`src/rtl/fifo_word_serializer_if.sv`:
```
// FIFO-drain and chunk-stream signals shared by the word serializer and its neighbours.
// master = serializer side; slave = FIFO plus downstream sink.
interface fifo_word_serializer_if #(
   parameter int unsigned IN_WIDTH  = 32,
   parameter int unsigned OUT_WIDTH = 8
);
   logic                 fifo_empty;
   logic [IN_WIDTH-1:0]  fifo_data;
   logic                 fifo_drop;
   logic [OUT_WIDTH-1:0] out_data;
   logic                 out_valid;
   logic                 out_ready;
   logic                 out_last;

   modport master (
      input  fifo_empty, fifo_data, out_ready,
      output fifo_drop, out_data, out_valid, out_last
   );

   modport slave (
      output fifo_empty, fifo_data, out_ready,
      input  fifo_drop, out_data, out_valid, out_last
   );
endinterface

```
`src/rtl/fifo_word_serializer.sv`:
```
// Pops whole words from the FIFO head and emits them as OUT_WIDTH chunks on a
// valid/ready stream, reloading on the last handshake so words stream without bubbles.
module fifo_word_serializer #(
   parameter int unsigned IN_WIDTH  = 32,
   parameter int unsigned OUT_WIDTH = 8,
   parameter bit          MSB_FIRST = 1'b0,
   parameter int unsigned CNT_WIDTH = 16
) (
   input  logic                  clk,
   input  logic                  rst,
   input  logic                  enable,
   fifo_word_serializer_if.master bus,
   output logic                  busy,
   output logic [CNT_WIDTH-1:0]  words_sent
);
   localparam int unsigned CHUNKS = IN_WIDTH / OUT_WIDTH;
   localparam int unsigned IDX_W  = (CHUNKS > 1) ? $clog2(CHUNKS) : 1;
   localparam logic [IDX_W-1:0] LAST_IDX = IDX_W'(CHUNKS - 1);

   typedef enum logic {
      IDLE = 1'b0,
      SEND = 1'b1
   } state_e;

   state_e                state_q, state_d;
   logic [IN_WIDTH-1:0]   shift_q, shift_d;
   logic [IDX_W-1:0]      idx_q, idx_d;
   logic [CNT_WIDTH-1:0]  words_q, words_d;
   logic [IDX_W-1:0]      sel;
   logic                  handshake;
   logic                  last;
   logic                  load;

   always_comb begin
      handshake = (state_q == SEND) && bus.out_ready;
      last      = (state_q == SEND) && (idx_q == LAST_IDX);
      load      = enable && !bus.fifo_empty &&
                  ((state_q == IDLE) || (handshake && last));

      state_d = state_q;
      shift_d = shift_q;
      idx_d   = idx_q;
      words_d = words_q;

      if (handshake && last) begin
         words_d = words_q + CNT_WIDTH'(1);
      end

      // A load on the final handshake takes priority over returning to IDLE.
      if (load) begin
         shift_d = bus.fifo_data;
         idx_d   = '0;
         state_d = SEND;
      end else if (handshake && last) begin
         idx_d   = '0;
         state_d = IDLE;
      end else if (handshake) begin
         idx_d   = idx_q + IDX_W'(1);
      end
   end

   // Output chunk is a pure mux of registered state; no input reaches out_data.
   always_comb begin
      sel          = MSB_FIRST ? (LAST_IDX - idx_q) : idx_q;
      bus.out_data = '0;
      for (int unsigned i = 0; i < CHUNKS; i++) begin
         if (sel == IDX_W'(i)) begin
            bus.out_data = shift_q[i*OUT_WIDTH +: OUT_WIDTH];
         end
      end
   end

   assign bus.fifo_drop = load && !rst;
   assign bus.out_valid = (state_q == SEND);
   assign bus.out_last  = last;
   assign busy          = (state_q == SEND);
   assign words_sent    = words_q;

   always_ff @(posedge clk) begin
      if (rst) begin
         state_q <= IDLE;
         shift_q <= '0;
         idx_q   <= '0;
         words_q <= '0;
      end else begin
         state_q <= state_d;
         shift_q <= shift_d;
         idx_q   <= idx_d;
         words_q <= words_d;
      end
   end
endmodule

```
`src/flat_wrapper.sv`:
```
// flat-port wrapper written by rule: the top's interface ports become plain ports
module fifo_word_serializer_flat 
#(
   parameter int unsigned IN_WIDTH  = 32,
   parameter int unsigned OUT_WIDTH = 8,
   parameter bit          MSB_FIRST = 1'b0,
   parameter int unsigned CNT_WIDTH = 16
)
  (clk, rst, enable, busy, words_sent, bus_fifo_empty, bus_fifo_data, bus_out_ready, bus_fifo_drop, bus_out_data, bus_out_valid, bus_out_last);
  fifo_word_serializer_if #(.IN_WIDTH(IN_WIDTH), .OUT_WIDTH(OUT_WIDTH)) bus_i ();
  input  logic clk;
  input  logic rst;
  input  logic enable;
  output logic busy;
  output logic [CNT_WIDTH-1:0] words_sent;
  input wire logic [$bits(bus_i.fifo_empty)-1:0] bus_fifo_empty;
  input wire logic [$bits(bus_i.fifo_data)-1:0] bus_fifo_data;
  input wire logic [$bits(bus_i.out_ready)-1:0] bus_out_ready;
  output wire logic [$bits(bus_i.fifo_drop)-1:0] bus_fifo_drop;
  output wire logic [$bits(bus_i.out_data)-1:0] bus_out_data;
  output wire logic [$bits(bus_i.out_valid)-1:0] bus_out_valid;
  output wire logic [$bits(bus_i.out_last)-1:0] bus_out_last;
  assign bus_i.fifo_empty = bus_fifo_empty;
  assign bus_i.fifo_data = bus_fifo_data;
  assign bus_i.out_ready = bus_out_ready;
  assign bus_fifo_drop = bus_i.fifo_drop;
  assign bus_out_data = bus_i.out_data;
  assign bus_out_valid = bus_i.out_valid;
  assign bus_out_last = bus_i.out_last;
  fifo_word_serializer #(.IN_WIDTH(IN_WIDTH), .OUT_WIDTH(OUT_WIDTH), .MSB_FIRST(MSB_FIRST), .CNT_WIDTH(CNT_WIDTH)) u_core (.clk(clk), .rst(rst), .enable(enable), .bus(bus_i), .busy(busy), .words_sent(words_sent));
endmodule
```
`config.mk`:
```
export PLATFORM = asap7
export DESIGN_NAME = fifo_word_serializer_flat
export DESIGN_NICKNAME = d
export VERILOG_FILES = /design/src/rtl/fifo_word_serializer_if.sv /design/src/rtl/fifo_word_serializer.sv /design/src/flat_wrapper.sv
export SDC_FILE = /design/constraint.sdc
export NUM_CORES = 1
export LEC_CHECK = 0
export BUFFER_PORTS_ARGS = -buffer_cell BUFx2_ASAP7_75t_R
export CAP_MARGIN = 0
export CORE_MARGIN = 1
export CORE_UTILIZATION = 40
export CORNER = WC
export DETAILED_ROUTE_END_ITERATION = 8
export PLACE_DENSITY = 0.6
export SKIP_CTS_REPAIR_TIMING = 1
export SYNTH_ARGS = -nofsm -noshare
export SYNTH_HDL_FRONTEND = slang
export SYNTH_SLANG_ARGS = --single-unit
```
`constraint.sdc`:
```
# times in ps, capacitances in fF
create_clock -name clk -period 570 [get_ports clk]
set_clock_uncertainty 20 [all_clocks]
set_input_delay 114 -clock clk [delete_from_list [all_inputs] [get_ports clk]]
set_output_delay 114 -clock clk [all_outputs]
set_load 2 [all_outputs]
```
======== Yosys cells after proc, flatten, opt, wreduce, memory -nomap -nowiden ========
Index checks and enable logic that the tools add are counted.
cells by class
  reduce and logical (&&, ||, !) cells .... 12
  equality and inequality tests ........... 3
  add/subtract/negate cells ............... 2
  multiplexer cells ....................... 6
  bitwise operators ....................... 1
operator list
  cell                                                 count
  2-to-1 mux 8 bit                                     4
  adder 16 x 1 -> 16 bit, second input constant        1
  logical AND 1 bit                                    6
  equality test 2 bit, second input constant           2
  OR reduction 3 bit                                   1
  adder 2 x 1 -> 2 bit, second input constant          1
  equality test 2 x 1 -> 1 bit, second input constant  1
  zero test 1 bit                                      2
  zero test 2 bit                                      1
  2-to-1 mux 1 bit                                     2
  nonzero test 2 bit                                   1
  logical OR 1 bit                                     1
  NOT 1 bit                                            1
word-level totals
  logic and storage cells ................. 28
  output and inout bits ................... 28
  bits of input ports ..................... 37
  register bits after elaboration ......... 51

======== Depth between registers and ports, before layout ========
Gate-level depths: netlist of the first run.
  depth in word-level cells ............... 6
  gate-level depth with buffers ........... 6
  gate-level depth less buffers ........... 4

======== Worst setup path after synthesis of the first run ========
No wires, ideal clock.
  kind .................................... input to output
  start point ............................. in bus_out_ready
  end point ............................... out bus_fifo_drop
  setup slack ............................. 111.8 ps
  required time ........................... 436.0 ps
  buffers on the path ..................... 1
  arrival ................................. 324.2 ps
  stages .................................. 5
  cell sequence ........................... INVx1 -> OA31x2 -> NOR2x1 -> BUFx2 -> AND2x2
between the ends
  cells in the longest elaborated chain, start to end .. 5
ends and longest elaborated chain
  what               line                        RTL
  from (decl)        flat_wrapper.sv:18          input wire logic [$bits(bus_i.out_ready)-1:0] bus_out_ready;
  logical AND 1 bit  fifo_word_serializer.sv:35  handshake = (state_q == SEND) && bus.out_ready;
  logical AND 1 bit  fifo_word_serializer.sv:38  ((state_q == IDLE) || (handshake && last));
  logical OR 1 bit   fifo_word_serializer.sv:38
  logical AND 1 bit  fifo_word_serializer.sv:37  load = enable && !bus.fifo_empty &&
  logical AND 1 bit  fifo_word_serializer.sv:73  assign bus.fifo_drop = load && !rst;
  to (decl)          flat_wrapper.sv:19          output wire logic [$bits(bus_i.fifo_drop)-1:0] bus_fifo_drop;
Every way passes these cells.

======== Final worst setup path of the first run ========
  start point ............................. reg u_core.idx_q[0]
  end point ............................... out bus_out_data[7]
between the ends
  cells in the longest elaborated chain, start to end .. 5
  elaborated cells on any way between the ends .. 8
  classes of those cells .................. eq/ne (3); mux (4); reduce/logical (1)
ends and longest elaborated chain
  what                            line                        RTL
  from (decl)                     fifo_word_serializer.sv:27  logic [IDX_W-1:0] idx_q, idx_d;
  from (signal assigned)          fifo_word_serializer.sv:88  idx_q <= idx_d;
  zero test 2 bit                 fifo_word_serializer.sv:67  if (sel == IDX_W'(i)) begin
  2-to-1 mux 8 bit (3 in series)  fifo_word_serializer.sv:67
  2-to-1 mux 8 bit (*)            fifo_word_serializer.sv:67
  to (decl)                       flat_wrapper.sv:20          output wire logic [$bits(bus_i.out_data)-1:0] bus_out_data;
Every way passes the cells marked *; elsewhere a longest branch is shown, timed or not.

==> key figures, run 1 <==
Logic synthesis
  • Ys flop type: DFFHQNx1
  • Count of different cell masters after synthesis: 26
  • Post-synthesis async set-or-reset flop share: 0
  • Netlist Area Pre-Place: 40.1 µm²
  • Synth area leaders: DFFHQNx1, OA211x2, BUFx2
  • Main combinational cell family by area after synthesis: simple AND/OR/NAND/NOR gates
  • Seq/Total Area, Yosys: 0.371
  • Avg Cell Area, Syn: 0.116 µm²
  • Adder-Cell Fraction of Synth Area: 0
  • Post-Synthesis Cells: about 350
  • Register bit total from synthesis: 51
  • Top-area cell type share of the netlist area: 0.371
  • Compound-Gate Fraction of Synth Area: 0.206
  • Net Count, Synth: 382
  • Ys Warns: 1
  • Post-synthesis simple-gate area fraction: 0.249
  • Yosys top cell by area: DFFHQNx1
  • Xor-xnor portion of the synthesized cell area: 0.00801

Power
  • Leak: 550 nW
  • Total power: 152 µW
  • Max VDD drop: 0.972 mV
  • Pwr dens: 3460 nW/µm²

Global route
  • First-pass GRT wire length: 1330 µm
  • Vias in the first global route: 2,820
  • Largest net degree at the start of global routing: 45
  • Gr ovfl total: 0
  • Gr usage total: 0.0694

Setup path
  • Worst Path Arrival: 413 ps
  • CP Max Fanout: 9
  • Required time of the critical path: 436 ps
  • Setup Crit Path Kind: reg -> out
  • CP Buf/Inv Count: 2
  • Crit end category: output port
  • Critical path's top delay family: flip-flops
  • Worst Setup Start Kind: flop
  • Crit-path cells: INVx1, OA211x2, AO21x1, BUFx2
  • CP max stage delay: 117 ps
  • CP max stage cell: DFFHQNx1

CTS
  • CTS tree: done
  • CTS sink count: between 50 and 60
  • Clock transition at path regs: 72 ps
  • Root Buffer: BUFx2
  • Clock buffer depth: 2
  • Clk Latency, worst-skew pair: 87 ps
  • TritonCTS Buffers: 5
  • Htree depth: 2

Timing
  • Final Hold Viols: 0
  • Pins Over Slew Limit: 0
  • Fin worst setup slack: 23.1 ps
  • Slew Limit Headroom: 0.428
  • Fmax: 1830 MHz
  • Slew @ Worst Pin: 183 ps
  • Final period util: 0.959
  • Final setup viols: 0
  • Final min period: 547 ps
  • RSZ-0062 raised after global routing: false

Routing
  • ANT nets after route: 0
  • M3 WL: approximately 350 µm
  • TritonRoute pass-1 iters: 3
  • Drt first-iter violations: 78
  • Routed wire per std cell: 1.85 µm
  • Vias/cell: 6.58
  • DRC: 0
  • DRT Wirelength: 813 µm
  • M4 routed WL: 63 µm
  • Via Count: 2,893
  • M2 wire length: 364 µm

Final layout
  • Non-Filler Instances: 440
  • Most frequent cells in the layout: BUFx2, INVx1, DFFHQNx1
  • Commonest non-fill, non-tap cell in the layout: BUFx2
  • Final net count: 404
  • Fill cells: 541
  • Ant diodes: 0
  • Area grow syn2layout: 9.79%
  • Final Cell Area: around 44 µm²
  • Share of post-route cells with drive strength above 1: 0.389

Place
  • Place WS: 83.8 ps
  • PortBufs: 64
  • HPWL Detailed: roughly 570 µm
  • Post-DP Area: 43.2 µm²
  • Gp weighted congestion: 0.522
  • Placed insts: ~430

Floorplanning
  • Die Height: about 12 µm
  • Initial Util: 0.415
  • Die area: 144 µm²
  • Core Rows: 36
  • Core Area: 96.6 µm²
  • Die width: 12.0 µm
  • Io pins: 65

Hold path
  • Type of the tightest min-delay check: in -> reg

Job
  • Max_cap viols: 0

Status
  • Outcome: completed
cells by family (layout without fill, tap and decap cells):
kind of cell              count (synthesis)  in the layout
AOI/OAI and AO/OA                        74             74
buffers and inverters                   112            135
xor gates and xnor gates                  2              2
DFF                                      51             51
and+or+nand+nor                         106            106
report_power, final:
| part | leakage [nW] | internal [mW] | switching [mW] |
|---|---|---|---|
| clock | 9.43 | 0.0134 | 0.0261 |
| sequential | 136 | 0.0877 | 0.00196 |
| combinational | 405 | 0.0117 | 0.0107 |
| total | 550 | 0.113 | 0.0388 |
stage by stage:
| stage | utilization | setup TNS, ps | hold slack, ps |
|---|---|---|---|
| 2_1_floorplan | - | 0 | 64.8 |
| 3_3_place_gp | 0.447 | 0 | 68.3 |
| 3_5_place_dp | 0.447 | 0 | 68.8 |
| 4_1_cts | 0.454 | -5.74 | 35.8 |
| 5_1_grt | 0.455 | 0 | 34.2 |
| 6_report | 0.455 | 0 | 38.4 |
worst register-to-register path: stages (launching register included):
cell and delay (ps):
DFFHQNx1 123, OR3x1 64, OR4x1 114, OR4x2 90, AOI211x1 24
final cells by class:
type | count | area [µm²] | share of cell area
clock buffers | 8 | 0.671 | 0.0153
flip-flops and latches | 51 | 14.9 | 0.339
repair buffers | 71 | 5.29 | 0.120
inverters | 56 | 2.48 | 0.0564
multi-input cells | 182 | 18.5 | 0.422
well taps | 72 | 2.10 | 0.0477
sequential cells by signal, indices dropped and copies added, names as in the netlist:
signal,flops
u_core.shift_q,32
u_core.idx_q,2
u_core.bus.out_valid,1
u_core.words_sent,16
cells in the mapped netlist (2+ instances only):
cell and instances:
AND3x1 6, OA211x2 40, DFFHQNx1 51, OR5x1 5
NOR2x1 13, OR2x2 8, AND2x2 5, BUFx2 54
INVx1 55, XNOR2x2 2, OR4x2 4, NAND2x1 12
OR3x1 39, NOR3x1 4, AND4x1 3, OR4x1 6
AO21x1 23, OAI21x1 7
layer usage:
metal,up-vias,track usage,part of all wire
M1,1176,-,-
M2,1532,0.173,0.45
M3,143,0.121,0.43
M4,42,0.0253,0.077
M5,0,0.0233,0.043
M6,0,0,0
M7,-,0,0
final timing paths:
path | slack [ps] | startpoint | to | cells after the start
max | 23 | u_core.idx_q[0] | bus_out_data[7] | 4
min reg2reg | 68 | u_core.words_sent[6] | u_core.words_sent[6] | 1
max reg2reg | 113 | u_core.words_sent[0] | u_core.words_sent[9] | 4
min | 38 | bus_out_ready | u_core.idx_q[0] | 3
Power figures use the tool's default switching activity.
==> run 2: changes to the inputs <==
--- a/config.mk
+++ b/config.mk
@@ -7,6 +7,7 @@
 export LEC_CHECK = 0
 export BUFFER_PORTS_ARGS = -buffer_cell BUFx2_ASAP7_75t_R
 export CAP_MARGIN = 0
+export CORE_ASPECT_RATIO = 1.2
 export CORE_MARGIN = 1
 export CORE_UTILIZATION = 40
 export CORNER = WC
==> constraint.sdc (replaced) <==
# times in ps, capacitances in fF
create_clock -name clk -period 660 [get_ports clk]
set_clock_uncertainty 20 [all_clocks]
set_input_delay 132 -clock clk [delete_from_list [all_inputs] [get_ports clk]]
set_output_delay 132 -clock clk [all_outputs]
set_load 2 [all_outputs]
==> run 2 against run 1 <==
Die area grew 0.11%. Largest power group unchanged. Flip-flop and latch count is the same. Sequential share of layout area shrank 0.22 points.
==> key figures, run 2 (same netlist as run 1, synthesis figures left out) <==
Final layout
  • Fill cells: 553
  • Fin util: 0.452
  • Final net count: between 400 and 500
  • Commonest non-fill, non-tap cell in the layout: BUFx2
  • Most frequent cells in the layout: BUFx2, INVx1, DFFHQNx1
  • Non-Filler Instances: ~450
  • Share of post-route cells with drive strength above 1: 0.387
  • Area grow syn2layout: 10.5%
  • Ant diodes: 0
  • Max reg flops: 32
  • Final Cell Area: 44.3 µm²
  • Top reg by flops: u_core.shift_q

Floorplanning
  • Io pins: 65
  • Die Height: between 10 and 15 µm
  • Core Rows: 40
  • Initial Util: 0.409
  • Die area: 144 µm²
  • Core Area: 98.0 µm²
  • Die width: roughly 11 µm

Timing
  • Final min period: 611 ps
  • Slew @ Worst Pin: 235 ps
  • Final setup viols: 0
  • Slew Limit Headroom: 0.266
  • Fmax: 1640 MHz
  • Pins Over Slew Limit: 0
  • Setup TNS: 0 ps
  • RSZ-0062 raised after global routing: false
  • Final Hold Viols: 0
  • Final period util: 0.926
  • Fin worst setup slack: 49.0 ps
  • Final hold slack: 64.7 ps

CTS
  • Htree depth: 2
  • Clk Latency, worst-skew pair: approximately 84 ps
  • TritonCTS Buffers: 5
  • CTS sink count: 51
  • CTS tree: done
  • Clock transition at path regs: 43 ps
  • Root Buffer: BUFx4
  • Clock buffer depth: 2

Setup path
  • CP max stage delay: ~190 ps
  • Crit-path cells: OA31x2, NOR2x1, AND2x2, BUFx2
  • Worst Setup Start Kind: flop
  • Required time of the critical path: a little over 500 ps
  • Setup Crit Path Kind: reg -> out
  • CP Max Fanout: 36
  • CP max stage cell: DFFHQNx2
  • Worst Path Arrival: 459 ps
  • Critical path's top delay family: flip-flops
  • CP Buf/Inv Count: 1
  • Crit end category: output port

Place
  • Gp weighted congestion: 0.536
  • Post-DP Area: 43.4 µm²
  • PortBufs: 64
  • HPWL Detailed: 584 µm
  • Place WS: 127 ps
  • Placed insts: 439

Routing
  • ANT nets after route: 0
  • Routed wire per std cell: 1.83 µm
  • Vias/cell: 6.42
  • DRC: 0
  • M2 wire length: roughly 300 µm
  • M3 WL: 418 µm
  • Via Count: 2,870
  • M4 routed WL: roughly 61 µm
  • DRT Wirelength: 820 µm
  • Drt first-iter violations: 89
  • TritonRoute pass-1 iters: 4

Power
  • Pwr dens: 3140 nW/µm²
  • Leak: 550 nW
  • Total power: 139 µW
  • Max VDD drop: 1.14 mV

Job
  • Max_cap viols: 0

Global route
  • Gr ovfl total: 0
  • Largest net degree at the start of global routing: 37
  • Gr usage total: 0.0699
  • Vias in the first global route: 2,796
  • First-pass GRT wire length: 1280 µm

Status
  • Outcome: completed

Hold path
  • Type of the tightest min-delay check: in -> reg
## run 2: changes by cell type in the layout (fill, tap and decap cells not counted), sizes merged
| cell | before | now |
|---|---|---|
| INV | 56 | 57 |
| BUF | 79 | 77 |
## run 2: path summary, 6_finish.rpt
kind / startpoint / to / slack [ps] / cells past startpoint
worst min-delay path: bus_out_ready / u_core.idx_q[0] / 65 / 3
worst max register to register: u_core.idx_q[1] / u_core.idx_q[0] / 124 / 4
worst max-delay path: u_core.idx_q[1] / bus_fifo_drop / 49 / 4
worst min register to register: u_core.words_sent[6] / u_core.words_sent[6] / 71 / 1
## run 2: worst register-to-register path, stage delays in order (launching register included)
cell and delay, ps:
DFFHQNx2 195, OA31x2 93, BUFx2 101, OR2x2 67
AND4x1 45
## run 2: layout make-up
| cell class | count | area, µm² | area share |
|---|---|---|---|
| clock inverters | 1 | 0.0729 | 0.00165 |
| repair buffers | 70 | 5.12 | 0.116 |
| clock buffers | 7 | 0.831 | 0.0188 |
| well taps | 80 | 2.33 | 0.0527 |
| inverters | 56 | 2.48 | 0.0560 |
| multi-input cells | 182 | 18.5 | 0.419 |
| flip-flops and latches | 51 | 14.9 | 0.336 |
## run 2: report_power, final
group          switching, mW  leakage, nW  internal [mW]
clock network         0.0234         15.4         0.0184
registers            0.00181          136         0.0756
logic                0.00916          399         0.0100
total                 0.0343          550          0.104
## run 2: layer usage
metal | GRT usage | part of all wire
M7 | 0 | 0
M6 | 0 | 0
M5 | 0.0262 | 0.046
M4 | 0.0260 | 0.074
M3 | 0.150 | 0.51
M2 | 0.139 | 0.37
==> run 3: changes to the inputs <==
--- a/config.mk
+++ b/config.mk
@@ -12,7 +12,7 @@
 export CORE_UTILIZATION = 40
 export CORNER = WC
 export DETAILED_ROUTE_END_ITERATION = 8
-export PLACE_DENSITY = 0.6
+export PLACE_DENSITY = 0.71
 export SKIP_CTS_REPAIR_TIMING = 1
 export SYNTH_ARGS = -nofsm -noshare
 export SYNTH_HDL_FRONTEND = slang
==> run 3 against run 2 <==
Via count is 0.14% lower. Non-clock buffer count unchanged. Combinational power is essentially flat. Total power up 7.1%. Flip-flop and latch count unchanged. Register-to-register slack gained 2 ps. Global-route usage decreased by 0.28 points. Sequential share of layout area is 0.23 points lower. Worst hold slack improved by 0.69 ps. Largest cell class unchanged.
==> key figures, run 3 (same netlist as run 1, synthesis figures left out) <==
Status
  • Outcome: completed

Routing
  • DRC: 0
  • DRT Wirelength: 795 µm
  • ANT nets after route: 0
  • TritonRoute pass-1 iters: 3
  • Vias/cell: approximately 6.4
  • Via Count: 2,866
  • M3 WL: 397 µm
  • Drt first-iter violations: 95
  • M2 wire length: 287 µm
  • Routed wire per std cell: approximately 1.8 µm
  • M4 routed WL: between 70 and 80 µm

Place
  • Post-DP Area: 43.3 µm²
  • Place WS: 129 ps
  • PortBufs: 64
  • HPWL Detailed: 570 µm
  • Gp weighted congestion: 0.538

Setup path
  • Crit end category: output port
  • CP Max Fanout: 36
  • Required time of the critical path: 508 ps
  • Worst Path Arrival: around 460 ps
  • CP max stage delay: 193 ps
  • RR Startpoint: u_core.idx_q[1]
  • CP max stage cell: DFFHQNx2
  • Worst Setup Start Kind: flop
  • Worst Reg-to-Reg Cells: 4
  • Crit-path cells: OA31x2, NOR2x1, AND2x2, BUFx2
  • Setup Crit Path Kind: reg -> out
  • RR Endpoint: u_core.idx_q[0]
  • Reg2reg setup slack: approximately 130 ps

Global route
  • Largest net degree at the start of global routing: 37
  • Vias in the first global route: ~2,800
  • First-pass GRT wire length: about 1300 µm
  • Gr usage total: 0.0672
  • Gr ovfl total: 0

CTS
  • Root Buffer: BUFx4
  • Clk Latency, worst-skew pair: between 80 and 90 ps
  • TritonCTS Buffers: 5
  • CTS tree: done
  • Htree depth: 2
  • Clock buffer depth: 2
  • Clock transition at path regs: 43 ps
  • CTS sink count: 51

Hold path
  • Hold path startpoint: bus_out_ready
  • Hold Crit Endpoint: u_core.idx_q[0]
  • Hold path cells: 3
  • Type of the tightest min-delay check: in -> reg

Final layout
  • Most frequent cells in the layout: BUFx2, INVx1, DFFHQNx1
  • Final net count: about 400
  • Area grow syn2layout: 11.3%
  • Ant diodes: 0
  • Share of post-route cells with drive strength above 1: 0.387
  • Commonest non-fill, non-tap cell in the layout: BUFx2
  • Final Cell Area: 44.6 µm²
  • Max reg flops: 32
  • Top reg by flops: u_core.shift_q
  • Fin util: 0.455

Floorplanning
  • Io pins: 65
  • Die width: 11.1 µm
  • Die area: around 140 µm²
  • Initial Util: 0.409
  • Core Rows: 40
  • Core Area: 98.0 µm²
  • Die Height: 13.0 µm

Timing
  • Pins Over Slew Limit: 0
  • Setup TNS: 0 ps
  • RSZ-0062 raised after global routing: false
  • Final min period: 608 ps
  • Final setup viols: 0
  • Slew Limit Headroom: 0.255
  • Slew @ Worst Pin: approximately 240 ps
  • Fmax: 1640 MHz
  • Fin worst setup slack: 51.6 ps
  • Final period util: 0.922
  • Final Hold Viols: 0

Power
  • Total power: about 150 µW
  • Pwr dens: between 3000 and 4000 nW/µm²
  • Leak: 557 nW
  • Max VDD drop: about 1.4 mV

Job
  • Max_cap viols: 0
## run 3: worst max path at each step
stage	slack, ps	startpoint	endpoint	depth (start not counted)
4_1_cts	49	u_core.idx_q[1]	bus_fifo_drop	4
5_1_grt	32	u_core.idx_q[1]	bus_fifo_drop	4
3_5_place_dp	129	u_core.idx_q[1]	u_core.idx_q[0]	4
6_report	52	u_core.idx_q[1]	bus_fifo_drop	4
2_1_floorplan	166	bus_out_ready	bus_fifo_drop	5
3_3_place_gp	130	u_core.idx_q[1]	u_core.idx_q[0]	4
## run 3: final cells by class
type | count | area (µm²)
sequential | 51 | 14.9
tap | 80 | 2.33
multi-input combinational | 182 | 18.5
fill | 511 | 53.4
inverter | 56 | 2.48
timing repair buffer | 70 | 5.10
clock buffer | 8 | 1.22
## run 3: per-layer routing
metal  track usage  vias up  share of wire
M1               -     1174              -
M2           0.134     1482           0.36
M3           0.143      168           0.50
M4          0.0263       42          0.093
M5          0.0239        0          0.047
M6               0        0              0
M7               0        -              0
## run 3: power by group
part | switching [mW] | leakage [nW] | internal (mW) | total [mW]
combinational | 0.00917 | 399 | 0.00999 | 0.0196
clock | 0.0229 | 23.3 | 0.0287 | 0.0517
sequential | 0.00185 | 136 | 0.0757 | 0.0776
## run 3: per-stage QoR
step / cells / hold slack, ps
floorplan: 345 / 64.8
global placement: 439 / 68.5
detailed placement: 439 / 70.1
CTS: 447 / 64.0
global route: 447 / 65.1
finish: 447 / 65.4
## run 3: critical path, delay by kind of cell, from the launching register on
family,cells,cell delay [ps]
flops,1,193
compound gates,1,92
simple gates,2,52
buf+inv,1,33
